`src/rtl/core_pkg.sv`:
```
// Shared definitions for the LEGv8 forwarding / hazard logic.
//   XZR_IDX     : hardwired-zero register index
//   REG_ADDR_W  : architectural register address width
//   fwd_entry_t : one in-flight destination record of the shadow pipeline
package core_pkg;

    localparam int REG_ADDR_W = 5;
    localparam int XZR_IDX    = 31;

    typedef struct packed {
        logic                  valid;
        logic                  wr_en;
        logic [REG_ADDR_W-1:0] wr_reg;
        logic                  is_load;
    } fwd_entry_t;

endpackage

```
`src/rtl/fwd_port_match.sv`:
```
// Per-read-port match against the shadow pipeline.
//   entries     : in : in-flight entries, index 0 = youngest (EX)
//   rd_en       : in : operand is actually used
//   rd_addr     : in : operand source register
//   match       : out: some stage will produce this operand
//   sel         : out: index of the youngest matching stage (0 when no match)
//   load_hazard : out: youngest match is a load whose data is not ready yet
module fwd_port_match
    import core_pkg::*;
#(
    parameter int NUM_FWD_STAGES   = 2,
    parameter int LOAD_READY_STAGE = 1,
    parameter int SEL_W            = 1,
    parameter int ZERO_REG         = XZR_IDX
) (
    input  fwd_entry_t [NUM_FWD_STAGES-1:0] entries,
    input  logic                            rd_en,
    input  logic [REG_ADDR_W-1:0]           rd_addr,
    output logic                            match,
    output logic [SEL_W-1:0]                sel,
    output logic                            load_hazard
);

    logic addr_ok;
    assign addr_ok = rd_en && (rd_addr != REG_ADDR_W'(ZERO_REG));

    // Walk oldest to youngest so the youngest hit is the last one written;
    // an older match can therefore never mask a younger load's hazard.
    always_comb begin
        match       = 1'b0;
        sel         = '0;
        load_hazard = 1'b0;
        for (int i = NUM_FWD_STAGES - 1; i >= 0; i--) begin
            if (addr_ok && entries[i].valid && entries[i].wr_en &&
                entries[i].wr_reg == rd_addr) begin
                match       = 1'b1;
                sel         = SEL_W'(i);
                load_hazard = (i < LOAD_READY_STAGE) && entries[i].is_load;
            end
        end
    end

endmodule

```
`src/rtl/fwd_hazard_unit.sv`:
```
// Forwarding and load-use hazard unit for the pipelined LEGv8 core.
// Tracks NUM_FWD_STAGES in-flight destinations in a shadow shift register
// and produces, combinationally from those entries and the decode operands:
//   fwd_en / fwd_sel : per-port forward enable and source stage index
//   stall            : hold PC + IF/ID and inject a bubble into EX
//   stall_count      : saturating count of stalled cycles
// Inputs: clk, rst_n (async low), id_* decode instruction info, rd_en /
// rd_addr (packed per port), flush (kills decode and stage-0 instruction).
module fwd_hazard_unit #(
    parameter int NUM_READ_PORTS   = 2,
    parameter int REG_ADDR_W       = 5,
    parameter int NUM_FWD_STAGES   = 2,
    parameter int LOAD_READY_STAGE = 1,
    parameter int ZERO_REG         = 31,
    parameter int STALL_CNT_W      = 16,
    localparam int SEL_W = (NUM_FWD_STAGES > 1) ? $clog2(NUM_FWD_STAGES) : 1
) (
    input  logic                               clk,
    input  logic                               rst_n,
    input  logic                               id_valid,
    input  logic                               id_wr_en,
    input  logic [REG_ADDR_W-1:0]              id_wr_reg,
    input  logic                               id_is_load,
    input  logic [NUM_READ_PORTS-1:0]          rd_en,
    input  logic [NUM_READ_PORTS*REG_ADDR_W-1:0] rd_addr,
    input  logic                               flush,
    output logic [NUM_READ_PORTS-1:0]          fwd_en,
    output logic [NUM_READ_PORTS*SEL_W-1:0]    fwd_sel,
    output logic                               stall,
    output logic [STALL_CNT_W-1:0]             stall_count
);

    import core_pkg::*;

    // Entry records are sized by the shared register width.
    if (REG_ADDR_W != core_pkg::REG_ADDR_W) begin : g_bad_addr_w
        $error("fwd_hazard_unit: REG_ADDR_W must equal core_pkg::REG_ADDR_W");
    end

    fwd_entry_t [NUM_FWD_STAGES-1:0] stage_q, stage_d;
    logic [STALL_CNT_W-1:0]          stall_cnt_q, stall_cnt_d;

    logic [NUM_READ_PORTS-1:0]             hazard;
    logic [NUM_READ_PORTS-1:0][SEL_W-1:0]  sel_arr;

    for (genvar p = 0; p < NUM_READ_PORTS; p++) begin : g_port
        fwd_port_match #(
            .NUM_FWD_STAGES   (NUM_FWD_STAGES),
            .LOAD_READY_STAGE (LOAD_READY_STAGE),
            .SEL_W            (SEL_W),
            .ZERO_REG         (ZERO_REG)
        ) u_match (
            .entries     (stage_q),
            .rd_en       (rd_en[p]),
            .rd_addr     (rd_addr[p*REG_ADDR_W +: REG_ADDR_W]),
            .match       (fwd_en[p]),
            .sel         (sel_arr[p]),
            .load_hazard (hazard[p])
        );
    end

    assign fwd_sel     = sel_arr;
    // A taken branch kills the decode instruction, so it cannot stall.
    assign stall       = id_valid & ~flush & (|hazard);
    assign stall_count = stall_cnt_q;

    always_comb begin
        stage_d            = stage_q;
        stage_d[0].valid   = id_valid & ~stall & ~flush;
        stage_d[0].wr_en   = id_wr_en;
        stage_d[0].wr_reg  = id_wr_reg;
        stage_d[0].is_load = id_is_load;
        // Older stages always drain; flush kills the instruction leaving EX.
        for (int i = 1; i < NUM_FWD_STAGES; i++) begin
            stage_d[i] = stage_q[i-1];
            if (i == 1 && flush) stage_d[i].valid = 1'b0;
        end
    end

    always_comb begin
        stall_cnt_d = stall_cnt_q;
        if (stall && stall_cnt_q != '1) stall_cnt_d = stall_cnt_q + 1'b1;
    end

    always_ff @(posedge clk or negedge rst_n) begin
        if (!rst_n) begin
            stage_q     <= '0;
            stall_cnt_q <= '0;
        end else begin
            stage_q     <= stage_d;
            stall_cnt_q <= stall_cnt_d;
        end
    end

endmodule

```
`config.mk`:
```
export PLATFORM = ihp-sg13g2
export DESIGN_NAME = fwd_hazard_unit
export DESIGN_NICKNAME = d
export VERILOG_FILES = /design/src/rtl/core_pkg.sv /design/src/rtl/fwd_port_match.sv /design/src/rtl/fwd_hazard_unit.sv
export SDC_FILE = /design/constraint.sdc
export NUM_CORES = 1
export LEC_CHECK = 0
export BUFFER_PORTS_ARGS = -buffer_cell sg13g2_buf_2
export CAP_MARGIN = 5
export CORE_MARGIN = 24
export CORE_UTILIZATION = 56
export DETAILED_ROUTE_END_ITERATION = 8
export PLACE_DENSITY = 0.85
export SLEW_MARGIN = 10
export SYNTH_ARGS = -nofsm -noshare
export SYNTH_HDL_FRONTEND = slang
export SYNTH_HIERARCHICAL = 1
export SYNTH_SLANG_ARGS = --single-unit
```
`constraint.sdc`:
```
create_clock -name clk -period 4.2 [get_ports clk]
set_clock_uncertainty 0.15 [all_clocks]
set_input_delay 0.63 -clock clk [delete_from_list [all_inputs] [get_ports clk]]
set_output_delay 0.63 -clock clk [all_outputs]
set_load 0.05 [all_outputs]
```
; Word level (Yosys, flattened, before mapping)
; Index checks and enable logic that the tools add are counted.
[op_classes]
addsub = 1
n_eq_ne = 7
n_mux = 9
n_bitwise = 6
n_reduce_logical = 16
[op_table]
columns = operator, count
row1 = $eq 5x5->1, 4
row2 = $add 16x1->16 const B, 1
row3 = $ne 16x16->1 const B, 1
row4 = $logic_and 1x1->1, 15
row5 = $ne 5x5->1 const B, 2
row6 = $mux 1, 9
row7 = $and 1x1->1, 4
row8 = $not 1->1, 2
row9 = $reduce_or 2->1, 1
[totals]
register_bits = 31
in_bits = 23
out_inout_bits = 21
wordCells = 47

; Logic depth before layout (Yosys ltp)
[logic_depth]
depth_word = 11
mapped_depth = 8

; Cells and area by module
; The synthesis kept the hierarchy.
[by_module_without_submodules]
columns = mod, n_inst, cells_per_inst, area_each_um2, seq_area_each_um2
row1 = fwd_hazard_unit, 1, 93, 2199.0, 1567.6
row2 = fwd_port_match, 2, 22, 266.7, 0.0

; Worst setup path after synthesis
; No wires, ideal clock.
[synth_timing]
path_type = input-to-output
start = input rd_addr[3]
end = output stall
arrival_ps = 1499
t_required_ps = 3420
slack_ps = 1921
path_stages = 6
n_path_buf = 0
path_cell_list = xnor2_1 -> nand4_1 -> nor3_2 -> and2_1 -> nor2_1 -> nor2_1
[synth_via]
elab_chain_len = 8
word_cells_on_any_way = 9
[synth_lines]
columns = item, line_no
row1 = from (decl), fwd_hazard_unit.sv:25  ; input logic [NUM_READ_PORTS*REG_ADDR_W-1:0] rd_addr,
row2 = $ne 5x5->1, fwd_port_match.sv:25  ; assign addr_ok = rd_en && (rd_addr != REG_ADDR_W'(ZERO_REG));
row3 = $logic_and 1x1->1, fwd_port_match.sv:25
row4 = $logic_and 1x1->1 (2 in series), fwd_port_match.sv:34  ; if (addr_ok && entries[i].valid && entries[i].wr_en &&
row5 = $logic_and 1x1->1 (*), fwd_port_match.sv:34
row6 = $mux 1 (*), fwd_port_match.sv:34
row7 = named net hazard[0], fwd_hazard_unit.sv:43  ; logic [NUM_READ_PORTS-1:0] hazard;
row8 = $reduce_or 2->1 (*), fwd_hazard_unit.sv:64  ; assign stall = id_valid & ~flush & (|hazard);
row9 = $and 1x1->1 (*), fwd_hazard_unit.sv:64
row10 = to (decl), fwd_hazard_unit.sv:29  ; output logic stall,
; The timed path passes the listed nets; every way through them passes the cells marked *.

; Worst setup path in the final report
[layout_timing]
start = input rd_addr[4]
end = output stall
; The elaborated chain is that of the path after synthesis.

==> results.toml <==
[global_route]
grt.overflow.total = 0
grt_pass1_wl_um = 8380
grt_pass1_vias = 1287
grt_max_degree = 9
grtUsageTotal_pct = 5.63
antenna_found_initial = 0

[clock_tree]
numClockSinks = 31
post_cts_resized = 0
holdBufCountCts = 0
cts_tree = "done"
clock-root-buffer = "buf_2"
postCtsSetupRepairBufs = 0
cts_max_level = 3
numCtsBuffers = 9
clock_path_buffers = 2
worstSkewPairLatency_ps = 230
path_clk_slew_ps = 50

[place]
place_congestion = 0.546
dpl-instance-area_mm2 = 0.00311
place_hpwl_um = 4350
portBuffers = 43

[yosys]
synth_nets = 159
yosys_warnings = 5
netlist_area_mm2 = 0.00268
avgSynthCellArea_um2 = 19.7
syn_inst = 136

[floorplan]
die_w_um = 117
coreArea_mm2 = 0.00444
taps = 0
die_h_um = 117
dieArea_mm2 = 0.0137
start_util_pct = 60.4
pin_count = 44
rows = 17

[sta]
finalMaxSlewViolations = 0
slew_headroom_pct = 88.4
max_freq_mhz = 420
setup_tns_ps = 0
rsz0062_at_grt = "no"
period_share_pct = 56.7
period_needed_ps = 2380
worst_slew_pin_slew_ps = 290
drv_fanout = 0
final-hold-violation-count = 0
setup_viol = 0

[worst_setup_path]
worstPathCellList = "buf_2 -> xnor2_1 -> nand4_1 -> nor3_2 -> and2_1 -> nor2_1 -> nor2_1 -> buf_2"
crit_path_end_kind = "output port"
cp-start-kind = "input pin"
r2r_cells = 8
cp_num_buf_inv = 2
timing.critical_path.fanout_max = 5
crit_family = "simple AND/OR/NAND/NOR gates"
arrival_ps = 1600
regToRegStartpoint = "stage_d[13]"
cpPeakStageDelay_ps = 180
worst-setup-path-type = "input pin to output port"
crit_slowest_cell = "nand4_1"
reg2reg_slack_ps = 2390
worstReg2RegEnd = "stall_count[9]"
worstPathRequired_ps = 3420

[cells_and_area]
fin_nets = 218
syn2layout_area_growth_pct = 19.1
fin_area_mm2 = 0.00320
num-fill-cells = 202
drive_gt1_share_pct = 29.4
diodes = 0
fin_util_pct = 72.0

[routing]
firstDrtPassIters = 4
routed_wl_um = 5220
post-route-drc-count = 0
drt_iter0_markers = 112
ant_nets = 0
avgRoutedWirePerCell_um = 26.9
via_count = 1179
routed_via_density = 6.08

[min_path]
worstHoldEndpoint = "stage_q[14]"
hold_depth = 0
hold_path.class = "flop to flop"
hold_start = "stage_d[14]"

[power]
vdd_ir_drop_max_uv = 1940
p_per_area_mw_per_mm2 = 167
p_leak_uw = 0.0973

[status]
status = "finished clean"

[flow_run]
maxCapViolations = 0
==> worst register-to-register path, stage delays in order, from the launching register on <==
cell,delay (ps)
dfrbpq_1,230
xnor2_1,120
nand4_1,180
nor3_2,150
and2_1,120
nor2_1,90
nor4_2,280
nand4_1,240
xnor2_1,140
==> sequential cells by signal (all words and copies together), names as in the netlist <==
signal / count
stage_q: 8
stall_count: 16
stage_d: 7
==> area by class of cell <==
type                       count  area [µm²]  area share (%)
clock buffer                   9        81.6            2.55
clock inverter                 1        5.44           0.170
inverter                       7        38.1            1.19
multi-input combinational     98        1130            35.2
sequential                    31        1520            47.5
timing repair buffer          48         426            13.3
==> cell usage in the layout (no fill, tap or decap), drive strengths merged <==
cell / count
buf: 57
dfrbpq: 31
xnor2: 24
nand4: 18
nor2: 10
inv: 8
a21oi: 7
and2: 5
mux2: 5
nand3: 4
nand2: 4
o21ai: 4
nor3: 4
nand2b: 3
nor2b: 3
or3: 3
or4: 1
or2: 1
nor4: 1
a22oi: 1
==> power by group <==
group	switching (µW)	internal (µW)
combinational	13.9	13.4
clock	61.9	42.6
sequential	3.87	398
total	79.6	454
==> worst max path at each step <==
stage	start	to	slack [ps]	cells past startpoint
after global routing	rd_addr[4]	stall	1710	8
final	rd_addr[4]	stall	1820	8
after global placement	rd_addr[3]	stall	1840	8
after CTS	rd_addr[4]	stall	1810	8
after detailed placement	rd_addr[4]	stall	1820	8
after floorplan	rd_addr[3]	stall	1920	6
==> through the flow <==
step	hold WS, ps	power (µW)	worst slack (ps)	instances
6_report	75.7	534	1820	194
5_1_grt	91.7	552	1710	194
4_1_cts	76.3	537	1810	194
3_5_place_dp	63.5	434	1820	184
3_3_place_gp	63.2	433	1840	184
2_1_floorplan	53.2	418	1920	136
==> layer usage <==
layer / part of all wire [%] / GRT usage, % / routed length [µm] / vias to the layer above
Metal3: 48 / 9.43 / 2490 / 15
Metal1: - / - / - / 618
Metal5: 0 / 0 / 0 / -
Metal2: 51 / 13.5 / 2660 / 546
Metal4: 1.3 / 0 / 70 / 0
Note: power is estimated with default switching activity, not from simulation.
